File: config.mk
export PLATFORM = asap7
export DESIGN_NAME = triangle_fetcher
export DESIGN_NICKNAME = d
export VERILOG_FILES = /design/src/rtl/graphics_type.sv /design/src/rtl/triangle_fetcher_lookup.sv /design/src/rtl/triangle_fetcher.sv
export SDC_FILE = /design/constraint.sdc
export NUM_CORES = 2
export LEC_CHECK = 0
export BUFFER_PORTS_ARGS = -buffer_cell BUFx3_ASAP7_75t_R
export CAP_MARGIN = 5
export CORE_AREA = 2 2 56.1 56.3
export CORNER = WC
export DETAILED_ROUTE_END_ITERATION = 8
export DIE_AREA = 0 0 58.1 58.3
export PLACE_DENSITY = 0.43
export SLEW_MARGIN = 15
export SYNTH_ARGS = -nofsm -noshare
export SYNTH_HDL_FRONTEND = slang
export SYNTH_SLANG_ARGS = --single-unit
File: constraint.sdc
# times in ps, capacitances in fF
create_clock -name clk -period 1000 [get_ports clk]
set_input_delay 150 -clock clk [delete_from_list [all_inputs] [get_ports clk]]
set_output_delay 150 -clock clk [all_outputs]
set_load 2 [all_outputs]
File: src/rtl/graphics_type.sv
// Shared graphics types: vertices, triangles, colors.
// Also holds table-size constants and fetcher state encoding.
package graphics_type;

    localparam int MAX_VERTICES  = 18;
    localparam int MAX_TRIANGLES = 24;

    typedef struct packed {
        logic signed [15:0] x;
        logic signed [15:0] y;
        logic signed [15:0] z;
    } vertex_3d_t;

    typedef struct packed {
        logic [3:0] r;
        logic [3:0] g;
        logic [3:0] b;
    } color_t;

    typedef struct packed {
        logic [4:0] v0;
        logic [4:0] v1;
        logic [4:0] v2;
        color_t     color;
    } triangle_t;

    typedef enum logic [1:0] {
        IDLE,
        FETCH,
        PRESENT,
        DONE
    } fetch_state_t;

endpackage

File: src/rtl/triangle_fetcher_lookup.sv
// Vertex index resolver: out-of-range indices give the
// origin and raise err so the frame can keep going.
import graphics_type::*;

module tri_vertex_lookup #(
    parameter int MAX_VERTS = 18
) (
    input  vertex_3d_t vertices [0:MAX_VERTS-1],
    input  logic [4:0] index,
    output vertex_3d_t vertex,
    output logic       err
);

    // Range-checked table read
    always_comb begin
        vertex = '0;
        err    = 1'b0;
        if (int'(index) < MAX_VERTS) begin
            vertex = vertices[index];
        end else begin
            err = 1'b1;
        end
    end

endmodule

File: src/rtl/triangle_fetcher.sv
// Walks the triangle list once per start and presents each
// triangle with resolved corners over a valid/ready port.
import graphics_type::*;

module triangle_fetcher #(
    parameter int MAX_VERTS = 18,
    parameter int MAX_TRIS  = 24
) (
    input  logic       clk,
    input  logic       rst_n,
    input  logic       start,
    input  vertex_3d_t vertices [0:MAX_VERTS-1],
    input  triangle_t  triangles [0:MAX_TRIS-1],
    input  logic [4:0] num_triangles,
    output logic       tri_valid,
    input  logic       tri_ready,
    output vertex_3d_t p0,
    output vertex_3d_t p1,
    output vertex_3d_t p2,
    output color_t     tri_color,
    output logic [4:0] tri_index,
    output logic       busy,
    output logic       done,
    output logic       idx_err
);

    localparam logic [4:0] TRIS_CAP = 5'(MAX_TRIS);

    fetch_state_t state_q;
    fetch_state_t state_d;

    logic [4:0] idx;
    logic [4:0] count;
    logic [4:0] load_idx;
    logic       hs;
    logic       last;
    logic       load;
    triangle_t  cur_tri;
    vertex_3d_t lk0, lk1, lk2;
    logic       err0, err1, err2;

    assign hs       = tri_valid & tri_ready;
    assign last     = ({1'b0, idx} + 6'd1) >= {1'b0, count};
    assign load_idx = (state_q == PRESENT) ? idx + 5'd1 : idx;
    assign load     = ((state_q == FETCH) && (count != 5'd0))
                    || ((state_q == PRESENT) && hs && !last);

    // Live read of the triangle about to be loaded
    always_comb begin
        cur_tri = '0;
        if (int'(load_idx) < MAX_TRIS) begin
            cur_tri = triangles[load_idx];
        end
    end

    tri_vertex_lookup #(.MAX_VERTS(MAX_VERTS)) u_lk0 (
        .vertices (vertices),
        .index    (cur_tri.v0),
        .vertex   (lk0),
        .err      (err0)
    );

    tri_vertex_lookup #(.MAX_VERTS(MAX_VERTS)) u_lk1 (
        .vertices (vertices),
        .index    (cur_tri.v1),
        .vertex   (lk1),
        .err      (err1)
    );

    tri_vertex_lookup #(.MAX_VERTS(MAX_VERTS)) u_lk2 (
        .vertices (vertices),
        .index    (cur_tri.v2),
        .vertex   (lk2),
        .err      (err2)
    );

    // State register
    always_ff @(posedge clk or negedge rst_n) begin
        if (!rst_n) begin
            state_q <= IDLE;
        end else begin
            state_q <= state_d;
        end
    end

    // Next-state decode
    always_comb begin
        state_d = state_q;
        unique case (state_q)
            IDLE:    if (start) state_d = FETCH;
            FETCH:   state_d = (count == 5'd0) ? DONE : PRESENT;
            PRESENT: if (hs && last) state_d = DONE;
            DONE:    state_d = IDLE;
            default: state_d = IDLE;
        endcase
    end

    // Status outputs follow the state
    always_comb begin
        busy = (state_q != IDLE);
        done = (state_q == DONE);
    end

    // Frame counters, presented triangle and sticky error
    always_ff @(posedge clk or negedge rst_n) begin
        if (!rst_n) begin
            idx       <= '0;
            count     <= '0;
            tri_valid <= 1'b0;
            p0        <= '0;
            p1        <= '0;
            p2        <= '0;
            tri_color <= '0;
            tri_index <= '0;
            idx_err   <= 1'b0;
        end else begin
            if ((state_q == IDLE) && start) begin
                count   <= (num_triangles > TRIS_CAP)
                         ? TRIS_CAP : num_triangles;
                idx     <= '0;
                idx_err <= 1'b0;
            end
            if (load) begin
                idx       <= load_idx;
                p0        <= lk0;
                p1        <= lk1;
                p2        <= lk2;
                tri_color <= cur_tri.color;
                tri_index <= load_idx;
                tri_valid <= 1'b1;
                if (err0 | err1 | err2) idx_err <= 1'b1;
            end else if ((state_q == PRESENT) && hs) begin
                tri_valid <= 1'b0;
            end
        end
    end

endmodule
Word-level counts from Yosys, hierarchy flattened
Cells that the tools add are included.

Add/sub/neg operators: 2. Order comparisons: 10. Equal/unequal tests: 5. Multiplexer cells: 32. Bitwise operators: 7. Reduce and logical (&&, ||, !) cells: 14.

Operators by type and width (count): $bmux 48 s5 (3); $mux 48 (9); $bmux 27 s5 (1); $mux 27 (3); $ge 6x6->1 const B (4); $not 5->6 (4); $lt 5x5->1 const B (4); $mux 5 (4); $mux 1 (9); $pmux 2 s4 (1); $add 5x1->6 const B (1); $ge 6x5->1 (1); $reduce_bool 2->1 (3); $add 5x1->5 const B (1); $gt 5x5->1 const B (1); $logic_and 1x1->1 (5); $logic_not 5->1 (1); $reduce_bool 5->1 (1); $eq 2x2->1 const B (2); $mux 2 (2); $eq 2x1->1 const B (1); $logic_not 2->1 (1); $ne 2x1->1 const B (1); $ne 2x2->1 const B (1); 5 further kinds (6).

Register bits: 175. Input port bits: 1521. Output and inout bits: 165. Word-level logic and storage cells: 88.

Depth between registers and ports, before layout
Depth after elaboration: 13. Mapped depth: 18. Depth with buffers taken out: 11.

By module
From an unflattened synthesis, not the netlist that was laid out.

Cells, all modules: 6442. Area total of the unflattened synthesis: 664.411 µm².

By module, submodules not included: tri_vertex_lookup (instances 3, cells each 1435, area each 136.571 µm², sequential area each 0.000 µm²); triangle_fetcher (instances 1, cells each 2137, area each 254.698 µm², sequential area each 66.339 µm²).

Worst setup path before layout
OpenSTA, ideal clock, no wires.

Kind: reg-to-reg. Start: register idx[0]. End: register p0[43] (netlist name). Setup time: 34.1 ps. Arrival: 795.2 ps. Data required time: 965.9 ps. Path slack: 170.7 ps. Cell stages (with the launch flop): 17. Buffers on the path: 5. Clock period less this slack: 829.3 ps. Cells stage by stage: DFFASRHQNx1 -> BUFx4f -> OR3x1 -> OR3x1 -> AO32x1 -> OA31x2 -> OA31x2 -> OR3x1 -> BUFx3 -> NAND2x1 -> BUFx3 -> BUFx2 -> BUFx2 -> AOI211x1 -> OAI21x1 -> AO21x1 -> OA22x2.

Cells in the longest elaborated chain, start to end: 12. Elaborated cells between the ends (all ways): 19. Those cells by class: add/sub: 2; order compare: 3; mux: 9; bitwise: 2; reduce/logical: 3.

Ends and longest elaborated chain: start, declared (RTL line triangle_fetcher.sv:32) `logic [4:0] idx;`; start signal, assigned (RTL line triangle_fetcher.sv:124) `idx <= load_idx;`; $add 5x1->5 (RTL line triangle_fetcher.sv:44) `assign load_idx = (state_q == PRESENT) ? idx + 5'd1 : idx;`; $mux 5 (RTL line triangle_fetcher.sv:44); $not 5->6 (not written as such) (RTL line triangle_fetcher.sv:52) `cur_tri = triangles[load_idx];`; $bmux 27 s5 (RTL line triangle_fetcher.sv:52); $mux 27 (not written as such) (2 in a row) (RTL line triangle_fetcher.sv:52); $mux 27 (RTL line triangle_fetcher.sv:51) `if (int'(load_idx) < MAX_TRIS) begin`; $not 5->6 (not written as such) (RTL line triangle_fetcher_lookup.sv:19) `vertex = vertices[index];`; $bmux 48 s5 (RTL line triangle_fetcher_lookup.sv:19); $mux 48 (not written as such) (2 in a row) (RTL line triangle_fetcher_lookup.sv:19); $mux 48 (RTL line triangle_fetcher_lookup.sv:18) `if (int'(index) < MAX_VERTS) begin`; end signal, assigned (RTL line triangle_fetcher.sv:125) `p0 <= lk0;`; end, declared (RTL line triangle_fetcher.sv:17) `output vertex_3d_t p0,`.

Several ways; a longest one is shown, not always the timed one. The select of a mux whose other input is x is not followed. A chain may end at the register's enable or synchronous reset.

Worst setup path in the final report
Start: register idx[0]. End: register p1[46] (netlist name).

Cells in the longest elaborated chain, start to end: 12. Elaborated cells between the ends (all ways): 19. Those cells by class: add/sub: 2; order compare: 3; mux: 9; bitwise: 2; reduce/logical: 3.

Ends and longest elaborated chain: $add 5x1->5 (RTL line triangle_fetcher.sv:44); $mux 5 (RTL line triangle_fetcher.sv:44); $not 5->6 (not written as such) (RTL line triangle_fetcher.sv:52); $bmux 27 s5 (RTL line triangle_fetcher.sv:52); $mux 27 (not written as such) (2 in a row) (RTL line triangle_fetcher.sv:52); $mux 27 (RTL line triangle_fetcher.sv:51); $not 5->6 (not written as such) (RTL line triangle_fetcher_lookup.sv:19); $bmux 48 s5 (RTL line triangle_fetcher_lookup.sv:19); $mux 48 (not written as such) (2 in a row) (RTL line triangle_fetcher_lookup.sv:19); $mux 48 (RTL line triangle_fetcher_lookup.sv:18); end signal, assigned (RTL line triangle_fetcher.sv:126) `p1 <= lk1;`; end, declared (RTL line triangle_fetcher.sv:18) `output vertex_3d_t p1,`.

Several ways; a longest one is shown, not always the timed one. The select of a mux whose other input is x is not followed.

==> metrics.txt <==
DRC Markers 0; CP bufs+invs 6; Clock Root Buffer BUFx16f; Clock transition at path regs ~21 ps; P&R area growth vs syn 25.79%; vias in the first global route 68.50k; M3 routed WL 20.87 mm; worst path required time 1084 ps; gpl congestion 0.6573; Post-synth ARST share 100.0%; RSZ-0062 raised after global routing false; most frequent cells in the layout BUFx3, AO21x1, AND3x1, AND2x2, OA22x2; H-tree levels 4; Tightest Hold Check Type primary input to async pin; wire length on M2 14.61 mm; FP Rows 200; DRT iter0 DRCs 2803; # diodes 0; drt wl/cell 5.763 um; Critical Path Fanout Max 50; Worst slew margin 25.07%; worst path cell trace BUFx3 > BUFx2 > OR3x1 > BUFx6f > BUFx3 > AND3x1 > AO21x1 > OA211x2 > OAI21x1 > BUFx6f > BUFx5 > AND3x1 > AO21x1 > OA22x2 > AND3x1 > OA31x2; proportion of synthesized chip area in sequential cells 10.31%; Post-DP Area 796.2 um^2; DRT antenna net count 0; largest net degree at the start of global routing 113; fin crit period between 900 and 1000 ps; total core area 2916 um^2; Crit Path Class flop to flop; FF+latch count, synth 175; Tcrit/Tclk final 98.97%; fin nets 9106; maxcap violations 0; Worst setup EP type flop; Yosys warning count 1; Hold-fix buffers, CTS 0; Setup Skew around 9 ps; CTS Buf Count 25; most common cell after layout, fill and taps aside BUFx3; die area 3387 um^2; PortBufs between 1.5k and 2k; slowest CP cell DFFASRHQNx1; average cell area after synthesis 0.1052 um^2; CTS tree built; I/O pin count 1686; Worst-Margin Slew between 200 and 250 ps; Clk Latency, worst-skew pair between 100 and 150 ps; Distinct cells, synth 43; Design Area, Final 809.3 um^2; Pre-antenna DRT Iters 6; cells after synthesis ~6.1k; first-pass GRT wire length 59.78 mm; clock sinks between 150 and 200; Netlist Area Pre-Place 643.4 um^2; DRT Wirelength between 40 and 50 mm; Peak Freq 1.010 GHz; die height 58.30 um; Via density around 10; Pins Over Slew Limit 0; Final Hold Vio Count 0; share of cells above drive strength 1 46.37%; worst-case clock buffer depth 3; crit path launch type flop; CP peak stage delay roughly 110 ps; Final setup viols 0; run status completed; Die Wd 58.10 um; vias 82.57k; delay-heaviest family, CP buffers and inverters; Synth Flop Type DFFASRHQNx1; GRT Resource Usage Total 15.63%; Crit path top cell by count AND3x1; data arrival time of the critical path ~1100 ps; HPWL Detailed 37.30 mm; Starting Density between 20% and 30%; M4 Routed Length 7.630 mm; grt ovf 0
==> layout make-up <==
class,instances,area (um^2)
fill,14210,2107
multi-input combinational,4906,506.7
timing repair buffer,2096,191.9
sequential,175,66.34
tap,602,17.55
clock buffer,30,9.754
inverter,206,9.098
tie,175,7.655
clock inverter,3,0.2333
==> final timing paths <==
| path | to | slack [ps] | cells after the start | startpoint |
|---|---|---|---|---|
| max | p1[46] | 10 | 16 | idx[0] |
| min | p1[36] | 32 | 1 | rst_n |
| max reg2reg | p1[46] | 10 | 16 | idx[0] |
| min reg2reg | idx_err | 84 | 1 | idx_err |
| max in group asynchronous | tri_color[0] | 720 | 3 | rst_n |
| min in group clk | count[4] | 63 | 2 | num_triangles[4] |
==> worst reg2reg max path, delay by kind of cell (launching register included) <==
| kind | cells | stage delay [ps] |
|---|---|---|
| buf+inv | 6 | 395 |
| flops | 1 | 106 |
| compound gates | 6 | 246 |
| simple gates | 4 | 207 |
==> Yosys cell counts, types with 2 or more instances <==
library cell,instances,area [um^2]
AND2x2,422,36.92
AND3x1,1255,109.8
AND4x1,67,6.838
AND5x1,4,0.4666
AO21x1,1342,117.4
AO221x1,288,41.99
AO31x2,3,0.6998
AO32x1,9,1.050
AO33x2,47,6.853
AOI211x1,148,25.89
AOI21x1,24,2.799
AOI221x1,2,0.4082
AOI22x1,3,0.4374
BUFx2,768,55.99
BUFx3,54,4.724
BUFx4f,3,0.3499
BUFx6f,2,0.2916
DFFASRHQNx1,175,66.34
INVx1,205,8.967
NAND2x1,80,6.998
NAND2x2,4,0.5832
NOR2x1,16,1.400
NOR3x1,2,0.3208
OA211x2,241,28.11
OA21x2,197,20.11
OA22x2,392,57.15
OA31x2,5,1.094
OA33x2,48,6.998
OAI21x1,80,9.331
OAI22x1,11,1.604
OR2x2,16,1.400
OR3x1,80,6.998
OR4x1,109,11.12
OR5x1,3,0.3499
XNOR2x2,2,0.3208
XOR2x2,2,0.3208
==> stage by stage <==
step | hold slack, ps | setup TNS, ps | utilization (%) | setup WS, ps | instances
2_1_floorplan | 79.51 | 0 | - | 170.7 | 6290
3_3_place_gp | 82.64 | -2390 | 27.31 | -64.38 | 8150
3_5_place_dp | 83.58 | -2631 | 27.31 | -58.77 | 8150
4_1_cts | 25.25 | -9.992 | 27.67 | -9.992 | 8186
5_1_grt | 22.91 | 0 | 27.75 | 0.7028 | 8193
6_report | 32.29 | 0 | 27.75 | 10.27 | 8193
==> per-layer routing <==
metal | vias up | global-route usage [%] | share of wire [%]
M7 | - | 0.3090 | 0.24
M6 | 23 | 0.2057 | 0.20
M5 | 89 | 7.476 | 8.2
M4 | 1749 | 9.157 | 16
M3 | 9569 | 29.84 | 44
M2 | 44810 | 30.20 | 31
M1 | 26330 | - | -
==> flip-flops by register name, summed over array words and instances, names as in the netlist <==
name       cells
idx            5
p2            48
idx_err        1
count          5
tri_color     12
p0            48
tri_index      5
p1            48
tri_valid      1
state_q        2
==> repair_timing <==
| action | in CTS | in global routing |
|---|---|---|
| setup endpoints to repair | 125 | 109 |
| pin swaps | 1 | 4 |
| endpoints found under the hold margin | 0 | 0 |
| gates cloned | 0 | 0 |
| setup buffers | 3 | 3 |
| gates resized for setup | 10 | 27 |
==> kinds of logic after synthesis <==
group	Yosys count	share of synthesized area, %
AOI/OAI and AO/OA	2843	50.13
and+or+nand+nor	2058	28.47
buffers and inverters	1034	10.96
DFF	175	10.31
xor gates and xnor gates	4	0.09971
adders and majority gates	1	0.02040
other	1	0.006799
Power is not shown: default switching activity piles up to over one toggle a cycle in this logic, so the estimate is an artifact.
